### src/rtl/alu_pkg.sv
// Shared ALU definitions: opcodes, condition codes, NZCV bit positions and the
// writeback stage FSM state type.
package alu_pkg;

  localparam logic [3:0] OP_ADD  = 4'b0000;
  localparam logic [3:0] OP_SUB  = 4'b0001;
  localparam logic [3:0] OP_MUL  = 4'b0010;
  localparam logic [3:0] OP_OR   = 4'b0011;
  localparam logic [3:0] OP_AND  = 4'b0100;
  localparam logic [3:0] OP_XOR  = 4'b0101;
  localparam logic [3:0] OP_MOVN = 4'b0110;
  localparam logic [3:0] OP_MOV  = 4'b0111;
  localparam logic [3:0] OP_LSR  = 4'b1000;
  localparam logic [3:0] OP_LSL  = 4'b1001;
  localparam logic [3:0] OP_ROR  = 4'b1010;
  localparam logic [3:0] OP_ADR  = 4'b1011;
  localparam logic [3:0] OP_CMP  = 4'b1100;
  localparam logic [3:0] OP_LDR  = 4'b1101;
  localparam logic [3:0] OP_STR  = 4'b1110;
  localparam logic [3:0] OP_NOP  = 4'b1111;

  localparam logic [3:0] COND_AL = 4'b0000;
  localparam logic [3:0] COND_EQ = 4'b0001;
  localparam logic [3:0] COND_NE = 4'b0010;
  localparam logic [3:0] COND_MI = 4'b0011;
  localparam logic [3:0] COND_PL = 4'b0100;
  localparam logic [3:0] COND_CS = 4'b0101;
  localparam logic [3:0] COND_CC = 4'b0110;
  localparam logic [3:0] COND_VS = 4'b0111;
  localparam logic [3:0] COND_VC = 4'b1000;

  localparam int unsigned FLAG_N = 3;
  localparam int unsigned FLAG_Z = 2;
  localparam int unsigned FLAG_C = 1;
  localparam int unsigned FLAG_V = 0;

  typedef enum logic [1:0] {
    IDLE   = 2'd0,
    MEM_RD = 2'd1,
    MEM_WR = 2'd2
  } wb_state_e;

  // Opcodes that write their ALU result straight to the register file.
  function automatic logic is_alu_write(logic [3:0] op);
    return (op <= OP_ADR);
  endfunction

endpackage

### src/rtl/cond_check.sv
// Combinational condition-code evaluator against an NZCV flag vector.
module cond_check
  import alu_pkg::*;
(
  input  logic [3:0] flags_i,
  input  logic [3:0] cond_i,
  output logic       pass_o
);

  always_comb begin
    pass_o = 1'b0;
    case (cond_i)
      COND_AL: pass_o = 1'b1;
      COND_EQ: pass_o = flags_i[FLAG_Z];
      COND_NE: pass_o = ~flags_i[FLAG_Z];
      COND_MI: pass_o = flags_i[FLAG_N];
      COND_PL: pass_o = ~flags_i[FLAG_N];
      COND_CS: pass_o = flags_i[FLAG_C];
      COND_CC: pass_o = ~flags_i[FLAG_C];
      COND_VS: pass_o = flags_i[FLAG_V];
      COND_VC: pass_o = ~flags_i[FLAG_V];
      default: pass_o = 1'b0;
    endcase
  end

endmodule

### src/rtl/alu_writeback_stage.sv
// Retire stage after the ALU: owns NZCV, commits register writes and sequences
// single-outstanding LDR/STR memory requests.
module alu_writeback_stage
  import alu_pkg::*;
#(
  parameter int unsigned DATA_W = 32,
  parameter int unsigned RF_AW  = 4
) (
  input  logic              clk,
  input  logic              rst_n,
  input  logic              in_valid,
  output logic              in_ready,
  input  logic [DATA_W-1:0] in_result,
  input  logic [3:0]        in_new_flag,
  input  logic [3:0]        in_opcode,
  input  logic [3:0]        in_cond,
  input  logic              in_s,
  input  logic [RF_AW-1:0]  in_rd,
  input  logic [DATA_W-1:0] in_store_data,
  output logic [3:0]        flag_out,
  output logic              rf_we,
  output logic [RF_AW-1:0]  rf_waddr,
  output logic [DATA_W-1:0] rf_wdata,
  output logic              mem_req,
  output logic              mem_we,
  output logic [DATA_W-1:0] mem_addr,
  output logic [DATA_W-1:0] mem_wdata,
  input  logic              mem_ack,
  input  logic [DATA_W-1:0] mem_rdata,
  output logic [31:0]       retire_count
);

  wb_state_e         state_q, state_d;
  logic [3:0]        flag_q, flag_d;
  logic              rf_we_q, rf_we_d;
  logic [RF_AW-1:0]  rf_waddr_q, rf_waddr_d;
  logic [DATA_W-1:0] rf_wdata_q, rf_wdata_d;
  logic              mem_req_q, mem_req_d;
  logic              mem_we_q, mem_we_d;
  logic [DATA_W-1:0] mem_addr_q, mem_addr_d;
  logic [DATA_W-1:0] mem_wdata_q, mem_wdata_d;
  logic [RF_AW-1:0]  ld_rd_q, ld_rd_d;
  logic [31:0]       retire_count_q, retire_count_d;
  logic              cond_pass;
  logic              accept;

  cond_check u_cond_check (
    .flags_i (flag_q),
    .cond_i  (in_cond),
    .pass_o  (cond_pass)
  );

  assign in_ready = (state_q == IDLE);
  assign accept   = in_valid & in_ready;

  always_comb begin
    state_d        = state_q;
    flag_d         = flag_q;
    rf_we_d        = 1'b0;
    rf_waddr_d     = rf_waddr_q;
    rf_wdata_d     = rf_wdata_q;
    mem_req_d      = mem_req_q;
    mem_we_d       = mem_we_q;
    mem_addr_d     = mem_addr_q;
    mem_wdata_d    = mem_wdata_q;
    ld_rd_d        = ld_rd_q;
    retire_count_d = retire_count_q;

    unique case (state_q)
      IDLE: begin
        if (accept) begin
          retire_count_d = retire_count_q + 32'd1;
          if (cond_pass) begin
            if (is_alu_write(in_opcode)) begin
              rf_we_d    = 1'b1;
              rf_waddr_d = in_rd;
              rf_wdata_d = in_result;
              if (in_s) flag_d = in_new_flag;
            end else if (in_opcode == OP_CMP) begin
              flag_d = in_new_flag;
            end else if (in_opcode == OP_LDR) begin
              state_d    = MEM_RD;
              mem_req_d  = 1'b1;
              mem_we_d   = 1'b0;
              mem_addr_d = in_result;
              ld_rd_d    = in_rd;
            end else if (in_opcode == OP_STR) begin
              state_d     = MEM_WR;
              mem_req_d   = 1'b1;
              mem_we_d    = 1'b1;
              mem_addr_d  = in_result;
              mem_wdata_d = in_store_data;
            end
          end
        end
      end
      MEM_RD: begin
        if (mem_ack) begin
          state_d    = IDLE;
          mem_req_d  = 1'b0;
          rf_we_d    = 1'b1;
          rf_waddr_d = ld_rd_q;
          rf_wdata_d = mem_rdata;
        end
      end
      MEM_WR: begin
        if (mem_ack) begin
          state_d   = IDLE;
          mem_req_d = 1'b0;
        end
      end
      default: begin
        state_d   = IDLE;
        mem_req_d = 1'b0;
      end
    endcase
  end

  always_ff @(posedge clk or negedge rst_n) begin
    if (!rst_n) begin
      state_q        <= IDLE;
      flag_q         <= '0;
      rf_we_q        <= 1'b0;
      rf_waddr_q     <= '0;
      rf_wdata_q     <= '0;
      mem_req_q      <= 1'b0;
      mem_we_q       <= 1'b0;
      mem_addr_q     <= '0;
      mem_wdata_q    <= '0;
      ld_rd_q        <= '0;
      retire_count_q <= '0;
    end else begin
      state_q        <= state_d;
      flag_q         <= flag_d;
      rf_we_q        <= rf_we_d;
      rf_waddr_q     <= rf_waddr_d;
      rf_wdata_q     <= rf_wdata_d;
      mem_req_q      <= mem_req_d;
      mem_we_q       <= mem_we_d;
      mem_addr_q     <= mem_addr_d;
      mem_wdata_q    <= mem_wdata_d;
      ld_rd_q        <= ld_rd_d;
      retire_count_q <= retire_count_d;
    end
  end

  assign flag_out     = flag_q;
  assign rf_we        = rf_we_q;
  assign rf_waddr     = rf_waddr_q;
  assign rf_wdata     = rf_wdata_q;
  assign mem_req      = mem_req_q;
  assign mem_we       = mem_we_q;
  assign mem_addr     = mem_addr_q;
  assign mem_wdata    = mem_wdata_q;
  assign retire_count = retire_count_q;

endmodule

### config.mk
export PLATFORM = asap7
export DESIGN_NAME = alu_writeback_stage
export DESIGN_NICKNAME = d
export VERILOG_FILES = /design/src/rtl/alu_pkg.sv /design/src/rtl/cond_check.sv /design/src/rtl/alu_writeback_stage.sv
export SDC_FILE = /design/constraint.sdc
export NUM_CORES = 1
export LEC_CHECK = 0
export ABC_CLOCK_PERIOD_IN_PS = 290
export BUFFER_PORTS_ARGS = -buffer_cell BUFx2_ASAP7_75t_R
export CELL_PAD_IN_SITES_DETAIL_PLACEMENT = 0
export CELL_PAD_IN_SITES_GLOBAL_PLACEMENT = 1
export CORE_UTILIZATION = 41
export CORNER = BC
export DETAILED_ROUTE_END_ITERATION = 12
export GPL_TIMING_DRIVEN = 0
export MAX_ROUTING_LAYER = M5
export PLACE_DENSITY = 0.92
export RECOVER_POWER = 25
export SLEW_MARGIN = 20
export SYNTH_ARGS = -nofsm -noshare
export SYNTH_HDL_FRONTEND = slang
export SYNTH_SLANG_ARGS = --single-unit
### constraint.sdc
# times in ps, capacitances in fF
create_clock -name clk -period 290 [get_ports clk]
set_input_delay 58 -clock clk [delete_from_list [all_inputs] [get_ports clk]]
set_output_delay 58 -clock clk [all_outputs]
set_load 0.5 [all_outputs]
==> results of run 1 <==
how the worst min path moves through the flow:
| stage | startpoint | end | slack, ps | cells after the start |
|---|---|---|---|---|
| after global routing | in_new_flag[3] | flag_out[3] | 2 | 2 |
| final | in_new_flag[3] | flag_out[3] | 6 | 2 |
| after CTS | rst_n | flag_out[2] | 3 | 1 |
| after detailed placement | rf_wdata[29] | rf_wdata[29] | 39 | 1 |
| after global placement | rf_wdata[25] | rf_wdata[25] | 39 | 1 |
| after floorplan | rf_waddr[0] | rf_waddr[0] | 38 | 1 |
synthesized netlist by cell type (2+ instances only):
cell type    count
AND4x1          39
NAND3x1          2
AND2x2           6
OR3x1           16
OA211x2          2
XNOR2x2         29
OR4x1           10
AO221x1          2
AND3x1           6
NAND2x1        104
OR5x1            4
OA21x2          70
XNOR2x1          2
DFFASRHQNx1    145
NOR2x1          17
AO21x1          52
BUFx2           37
INVx1          153
BUFx3            4
AOI21x1         37
OR2x2            6
registers in the layout (all words and copies together) (netlist names):
| register | flops |
|---|---|
| mem_addr | 32 |
| mem_wdata | 32 |
| retire_count | 32 |
| rf_wdata | 32 |
| flag_out | 4 |
| ld_rd_q | 4 |
| rf_waddr | 4 |
| state_q | 2 |
| mem_req | 1 |
| mem_we | 1 |
| rf_we | 1 |
layer usage:
| metal | GRT usage [%] | part of all wire [%] | vias to the layer above |
|---|---|---|---|
| M1 | - | - | 3082 |
| M2 | 20.9 | 36 | 4277 |
| M3 | 17.1 | 44 | 575 |
| M4 | 5.51 | 15 | 132 |
| M5 | 3.13 | 5.3 | 0 |
| M6 | - | 0 | 0 |
| M7 | - | 0 | - |
through the flow:
stage,setup slack [ps],total power [mW],cell area [sq um],cells
after global routing,29.1,3.36,142,1304
after floorplan,53.1,2.03,113,896
after global placement,23.5,2.49,135,1270
after CTS,36.1,3.27,143,1304
final,35.8,3.25,142,1304
after detailed placement,22.2,2.50,136,1272
critical path, cell delays in order, from the launching register on:
cell and delay (ps):
DFFASRHQNx1 49, OR5x1 36, OR3x2 32, OR4x1 32, OR2x2 18, BUFx2 21
OR4x1 29, XNOR2x2 21
report_power, final:
group / internal (mW) / leakage [nW] / switching, mW
sequential: 1.11 / 17.0 / 0.183
clock: 0.392 / 4.87 / 0.381
combinational: 0.669 / 50.3 / 0.515
final cells by class:
cell class	instances	share of cell area (%)
clock buffers	18	2.49
well taps	118	2.42
multi-input cells	412	29.5
repair buffers	258	13.2
flip-flops and latches	145	38.6
inverters	153	4.70
plain buffers	41	2.14
clock inverters	14	2.50
tie cells	145	4.46
cells by family (layout without fill, tap and decap cells):
family                     count (synthesis)  count (layout)  synth area share [%]
xor gates and xnor gates                  31              31                  4.69
adders and majority gates                  1               1                 0.123
other                                      1             145                0.0410
DFF                                      145             145                  51.5
and+or+nand+nor                          213             213                  18.5
buffers and inverters                    194             484                  9.13
AOI/OAI and AO/OA                        167             167                  16.0
==> metrics.md, run 1 <==
| Metric | Value |
|---|---|
| Outcome | complete, no violations |
| Routed WL per cell | 1.95 microns |
| Hold slack | ~6.2 ps |
| Maximum vdd drop | 7830 uV |
| TritonCTS Buffers | 17 |
| CP Launch Type | register |
| Clock sink count | 145 |
| DR iter-0 viols | ~130 |
| Yosys reg bits | 145 |
| Clock skew | 4.88 ps |
| Cts hold-fix bufs | 0 |
| Clk slew on worst S/H paths | 14 ps |
| Synth-to-layout area growth | 33.4% |
| HPWL after detailed placement | 1990 microns |
| Yosys top cell area share | 51.5% |
| Clk Latency, worst-skew pair | approximately 63 ps |
| Initial Util | approximately two fifths |
| Worst-margin pin slew | 236 ps |
| # rows | 59 |
| H-tree levels | 4 |
| Worst relative slew slack | 26.2% |
| Postcts setup bufs | 0 |
| IO Port Bufs | 256 |
| WL M2 | between 900 and 1000 microns |
| I/O Pins | 257 |
| Final worst-path cycle share | between 80% and 90% |
| TritonCTS clock tree | built |
| Final Hold Viols | 0 |
| CP Class | register to register |
| Via/cell ratio | 6.19 |
| Resized Gates After CTS | 0 |
| WP data required | 339 ps |
| Mean Syn Cell Area | 0.142 sq um |
| Vias in the first global route | 7,781 |
| Synth Flop Type | DFFASRHQNx1 |
| Drt total wl | 2550 microns |
| Setup Total Neg Slack | 0 ps |
| Slew Limit Fails | 0 |
| Die area | 329 sq um |
| Multi-input gate area | 41.9 sq um |
| CTS Root Cell | BUFx4 |
| CP Capture Type | register |
| FFs w/ async S/R, synth | 100% |
| Setup crit end | retire_count[20] |
| Lkg Pwr | around 72 nW |
| Seq/Total Area, Yosys | 51.5% |
| Reg2Reg Depth | 7 |
| CP Data Arrival Time | 303 ps |
| Yosys top cell by area | DFFASRHQNx1 |
| RSZ-0062 raised after global routing | no |
| Tot GR Track Use | between 10% and 20% |
| Mapped cell area | approximately 110 sq um |
| Reg area | 55.0 sq um |
| M4 Routed Length | 375 microns |
| Total of max-cap violations | 0 |
| Drt first pass iters | 4 |
| R2R Path End | retire_count[20] |
| Die Wd | 18.1 microns |
| Distinct cells, synth | 30 |
| Utilization after layout | between 50% and 60% |
| Setup Viol. Count Final | 0 |
| Largest net degree at the start of global routing | 63 |
| Share of post-route cells with drive strength above 1 | between 30 and 40% |
| CTS max path bufs | 2 |
| Crit path time final | 254 ps |
| Reg2reg setup slack | 36 ps |
| Top area cells in the synthesized netlist | DFFASRHQNx1 (52%), NAND2x1 (8.5%), OA21x2 (6.7%), INVx1 (6.3%), XNOR2x2 (4.4%) |
| Power Density | roughly 23,000 nW/um^2 |
| M3 WL | 1120 microns |
| Critical Path Start | retire_count[4] |
| # diodes | 0 |
| FMAX | 3930 MHz |
| Filler instances | 1,398 |
| Hold Path Class | primary input to register |
| Via count | roughly 8.1k |
| Most common cell after layout, fill and taps aside | BUFx2 |
| Synth warn | 1 |
| Die Height | roughly 18 microns |
| Crit Path Max Fanout | 7 |
| Final net count | about 1.3k |
| Placer congestion estimate | 0.603 |
| Cells after Synth | 752 |
| RR Startpoint | retire_count[4] |
| Total gr overflow | 0 |
| Drt drc | 0 |
| Commonest non-fill, non-tap cells in the layout | BUFx2 (295), INVx1 (153), DFFASRHQNx1 (145), TIEHIx1 (145), NAND2x1 (104) |
| First-pass GRT wire length | 3920 microns |
| Post-route antenna net violation count | 0 |
| Core area | 256 sq um |
Power figures use the tool's default switching activity.
==> run 2, diff against run 1 <==
Settings changed: ABC_AREA set to 1, CORE_UTILIZATION 41 to 43, PLACE_DENSITY 0.92 to 0.93.
==> metrics.md, run 2 <==
| Metric | Value |
|---|---|
| Hold slack | 7.57 ps |
| Reg2Reg Depth | 9 |
| RSZ-0062 raised after global routing | no |
| I/O Pins | 257 |
| CTS max path bufs | 2 |
| TritonCTS Buffers | 17 |
| Mapped cell area | 129 sq um |
| FFs w/ async S/R, synth | 100% |
| Tot GR Track Use | 12.9% |
| CP Data Arrival Time | 305 ps |
| HPWL after detailed placement | 2370 microns |
| Top area cells in the synthesized netlist | DFFASRHQNx1 (43%), NAND2x1 (12%), OAI21x1 (11%), NAND3x1 (9.2%), INVx1 (5.6%) |
| Yosys top cell by area | DFFASRHQNx1 |
| Distinct cells, synth | 27 |
| Maximum vdd drop | 6240 uV |
| Die Wd | ~19 microns |
| Clock sink count | 145 |
| CP Launch Type | register |
| CTS Root Cell | BUFx4 |
| Worst-margin pin slew | 174 ps |
| Yosys top cell area share | roughly 43% |
| Placer congestion estimate | 0.620 |
| Drt first pass iters | 4 |
| Final worst-path cycle share | 88.7% |
| Yosys reg bits | 145 |
| Post-route antenna net violation count | 0 |
| Synth-to-layout area growth | 26.6% |
| IO Port Bufs | 255 |
| R2R Path End | flag_out[0] |
| Total of max-cap violations | 0 |
| Via count | 9,342 |
| First-pass GRT wire length | around 4600 microns |
| RR Startpoint | state_q[1] |
| Commonest cells post-synth | NAND2x1 (169), INVx1 (164), DFFASRHQNx1 (145) |
| Clk slew on worst S/H paths | 13 ps |
| Cts hold-fix bufs | 1 |
| FMAX | 3890 MHz |
| Largest net degree at the start of global routing | 45 |
| Final net count | 1,464 |
| Reg2reg setup slack | roughly 33 ps |
| Setup crit end | flag_out[0] |
| Setup Viol. Count Final | 0 |
| Slew Limit Fails | 0 |
| Commonest non-fill, non-tap cells in the layout | BUFx2 (296), NAND2x1 (169), INVx1 (164), DFFASRHQNx1 (145), TIEHIx1 (145) |
| WP data required | ~340 ps |
| Crit path time final | between 200 and 300 ps |
| TritonCTS clock tree | built |
| Routed WL per cell | 2.00 microns |
| # rows | 63 |
| Cell Count, Final, Fillers Out | between 1k and 1.5k |
| Mean Syn Cell Area | 0.139 sq um |
| Share of post-route cells with drive strength above 1 | 29.3% |
| Synth warn | 1 |
| Hold Path Class | primary input to register |
| Resized Gates After CTS | 0 |
| Utilization after layout | 55.5% |
| Critical Path Start | state_q[1] |
| Lkg Pwr | approximately 82 nW |
| Logic pwr share | between 40% and 50% |
| CP Class | register to register |
| Via/cell ratio | 6.29 |
| Outcome | complete, no violations |
| Power consumption | 3.35 mW |
| Worst relative slew slack | 45.7% |
| Drt total wl | between 2000 and 3000 microns |
| Crit Path Max Fanout | 10 |
| Most common cell in the synthesized netlist | NAND2x1 |
| Initial Util | 43.9% |
| H-tree levels | 4 |
| Die Height | 19.3 microns |
| Clock skew | between 3 and 4 ps |
| Power Density | 20,600 nW/um^2 |
| Postcts setup bufs | 0 |
| CP Capture Type | register |
| Die area | 372 sq um |
| Final Hold Viols | 0 |
| Cells after DPL | 1,453 |
| Drt drc | 0 |
| DR iter-0 viols | ~210 |
| Sw Ratio | 38.2% |
| Synth Flop Type | DFFASRHQNx1 |
| Most common cell after layout, fill and taps aside | BUFx2 |
| Total gr overflow | 0 |
| # diodes | 0 |
| Vias in the first global route | 9,069 |
| Flop pwr share | 32.8% |
| Core area | slightly below 300 sq um |
| Cell-internal power | ~2.1 mW |
| Seq/Total Area, Yosys | 42.8% |
| NetSw | 1.28 mW |
| Clock Power Share | roughly a quarter |
| Cells after Synth | 925 |
| Clk Latency, worst-skew pair | 64 ps |
| Setup Total Neg Slack | 0 ps |
## run 2: area by class of cell
class	count	area, sq um
fill	1630	130
buffer	52	5.06
tap	126	3.67
tie	145	6.34
clock buffer	22	4.48
clock inverter	10	0.860
inverter	165	7.26
timing repair buffer	259	18.9
sequential	145	55.0
multi-input combinational	562	61.2
## run 2: power by group through the flow
stage	clock network [mW]	registers (mW)	logic [mW]
6_report	0.781	1.10	1.47
5_1_grt	0.812	1.11	1.56
4_1_cts	0.789	1.10	1.49
3_5_place_dp	0	1.11	1.49
3_3_place_gp	0	1.12	1.47
2_1_floorplan	0	1.10	1.03
## run 2: metrics by stage
step / area [sq um] / setup WS, ps
floorplan: 135 / 65.5
global placement: 157 / 20.3
detailed placement: 158 / 19.6
CTS: 164 / 32.9
global route: 163 / 20.2
finish: 163 / 32.7
## run 2: worst min-delay path by stage
stage | endpoint | from | depth (start not counted) | slack [ps]
CTS | mem_wdata[20] | in_store_data[20] | 3 | 6
floorplan | mem_req | mem_req | 1 | 38
finish | mem_wdata[20] | in_store_data[20] | 3 | 8
global route | mem_wdata[20] | in_store_data[20] | 3 | 4
global placement | mem_req | mem_req | 1 | 39
detailed placement | mem_req | mem_req | 1 | 40
## run 2: logic make-up (layout without fill, tap and decap cells)
logic type,count (synthesis),count (layout),share of synthesized area (%)
fa+ha+maj,1,1,0.102
other cells,1,145,0.0340
flops,145,145,42.8
buf+inv,217,508,9.58
xor+xnor,23,23,2.87
simple gates,358,358,29.3
compound gates,180,180,15.4
## run 2: metal layers
layer	track usage (%)	routed length [microns]
M5	3.98	180
M6	-	0
M4	3.44	290
M7	-	0
M3	19.0	1370
M2	22.4	1130
## run 2: critical path: stages, from the launching register on
cell,delay [ps]
DFFASRHQNx1,42
BUFx6f,19
AND2x4,16
BUFx12f,13
NAND2x2,17
INVx4,15
NAND3x1,42
BUFx2,41
OAI21x1,12
NAND2x1,11
==> run 3, diff against run 2 <==
Settings changed: CORE_ASPECT_RATIO set to 2, GPL_TIMING_DRIVEN 0 to not set.
==> metrics.md, run 3 (synthesized netlist as in run 2, its figures left out) <==
| Metric | Value |
|---|---|
| Vias in the first global route | ~9.0k |
| Slew Limit Fails | 0 |
| Maximum vdd drop | 6660 uV |
| R2R Path End | mem_wdata[0] |
| Die area | 376 sq um |
| Share of post-route cells with drive strength above 1 | 27.9% |
| First-pass GRT wire length | 4670 microns |
| Routed WL per cell | just under 2 microns |
| Synth-to-layout area growth | 27.8% |
| Postcts setup bufs | 0 |
| Setup crit end | mem_wdata[0] |
| CP Class | register to register |
| HPWL after detailed placement | 2330 microns |
| Die Height | 26.5 microns |
| GR Layer Usage M2 | 22.8% |
| Clock sink count | 145 |
| Grt M3 use | 18.1% |
| IO Port Bufs | 256 |
| TritonCTS Buffers | 17 |
| Reg2Reg Depth | 9 |
| GRT Max-Usage Layer | M2 |
| Critical Path Start | flag_out[2] |
| Hold Path Class | primary input to register |
| Final worst-path cycle share | 87.2% |
| Reg2reg setup slack | 37 ps |
| Post-route antenna net violation count | 0 |
| Largest net degree at the start of global routing | 48 |
| TritonCTS clock tree | built |
| H-tree levels | 4 |
| Final net count | between 1k and 1.5k |
| CTS Root Cell | BUFx8 |
| Initial Util | 43.5% |
| Resized Gates After CTS | 0 |
| Crit path time final | 253 ps |
| Drt drc | 0 |
| Worst-margin pin slew | about 160 ps |
| Final Hold Viols | 0 |
| Via/cell ratio | 6.28 |
| # rows | 90 |
| Power Density | 21,800 nW/um^2 |
| Tot GR Track Use | 12.8% |
| Cts hold-fix bufs | 0 |
| RSZ-0062 raised after global routing | no |
| Cell Count, Final, Fillers Out | 1,509 |
| Clk slew on worst S/H paths | 10 ps |
| Outcome | complete, no violations |
| Die Wd | between 10 and 15 microns |
| Drt first pass iters | 4 |
| CP Launch Type | register |
| Cells after DPL | 1,477 |
| CP Capture Type | register |
| CTS max path bufs | 2 |
| Core area | around 300 sq um |
| Most common cell after layout, fill and taps aside | BUFx2 |
| DR iter-0 viols | between 100 and 150 |
| I/O Pins | 257 |
| Lkg Pwr | a little over 80 nW |
| FMAX | 3950 MHz |
| Total of max-cap violations | 0 |
| WP data required | 332 ps |
| Placer congestion estimate | between 0.6 and 0.7 |
| Crit Path Max Fanout | 25 |
| Via count | 9,476 |
| Filler instances | between 1.5k and 2k |
| Worst relative slew slack | between 40% and 50% |
| Setup Total Neg Slack | 0 ps |
| Total gr overflow | 0 |
| RR Startpoint | flag_out[2] |
| Commonest non-fill, non-tap cells in the layout | BUFx2 (259), NAND2x1 (168), INVx1 (163), DFFASRHQNx1 (145), TIEHIx1 (145) |
| # diodes | 0 |
| Clock skew | 10.5 ps |
| Clk Latency, worst-skew pair | 64 ps |
| CP Data Arrival Time | just under 300 ps |
| Global-route M4 utilization | 4.87% |
| Setup Viol. Count Final | 0 |
| Drt total wl | 2980 microns |
[run 3: cell types whose count changed in the layout (fill, tap and decap cells not counted), moves of 4 or more]
| cell | change |
|---|---|
| BUFx6f | -4 |
| BUFx16f | +16 |
| BUFx10 | -16 |
| BUFx8 | +7 |
| BUFx3 | +11 |
| BUFx2 | -37 |
[run 3: worst max-delay path, stage by stage (launching register included)]
cell,delay (ps)
DFFASRHQNx1,44
INVx1,16
NAND2x1,18
AOI21x1,10
OAI21x1,23
OAI21x1,27
NOR2x2,19
BUFx6f,23
NAND3x1,14
NAND2x1,11
[run 3: report_power, final]
| part | leakage (nW) | switching (mW) | internal, mW |
|---|---|---|---|
| Combinational | 59.0 | 0.858 | 0.583 |
| Clock | 7.24 | 0.345 | 0.692 |
| Sequential | 16.0 | 0.0983 | 1.00 |
| Total | 82.2 | 1.30 | 2.28 |
[run 3: layout make-up]
type | instances | area (sq um) | share of cell area, %
Timing Repair Buffer | 280 | 21.5 | 13.1
Sequential cell | 145 | 55.0 | 33.5
Clock buffer | 26 | 7.00 | 4.26
Clock inverter | 6 | 0.481 | 0.293
Inverter | 165 | 7.28 | 4.43
Tie cell | 145 | 6.34 | 3.86
Tap cell | 180 | 5.25 | 3.19
Multi-Input combinational cell | 562 | 61.5 | 37.4
[run 3: metrics by stage]
stage	setup WS [ps]	util [%]	hold slack (ps)	total power [mW]	area, sq um
5_1_grt	31.5	55.6	7.61	3.71	164
3_3_place_gp	26.3	53.2	39.5	2.55	157
6_report	37.2	55.6	8.49	3.58	164
3_5_place_dp	19.5	53.2	39.9	2.57	157
2_1_floorplan	65.5	-	38.1	2.14	135
4_1_cts	41.4	55.7	10.3	3.61	164
[run 3: worst min path at each step]
| stage | slack (ps) | depth (start not counted) | to | startpoint |
|---|---|---|---|---|
| CTS | 10 | 3 | mem_wdata[7] | in_store_data[7] |
| floorplan | 38 | 1 | mem_req | mem_req |
| finish | 8 | 3 | mem_wdata[12] | in_store_data[12] |
| detailed placement | 40 | 1 | mem_req | mem_req |
| global placement | 40 | 1 | mem_req | mem_req |
| global route | 8 | 3 | flag_out[1] | in_new_flag[1] |
[run 3: routing by layer]
metal,routed length (microns),vias to the layer above,part of all wire [%]
M6,0,0,0
M5,89,0,3.0
M2,1090,5181,37
M7,0,-,0
M1,-,3518,-
M3,1350,702,45
M4,448,75,15
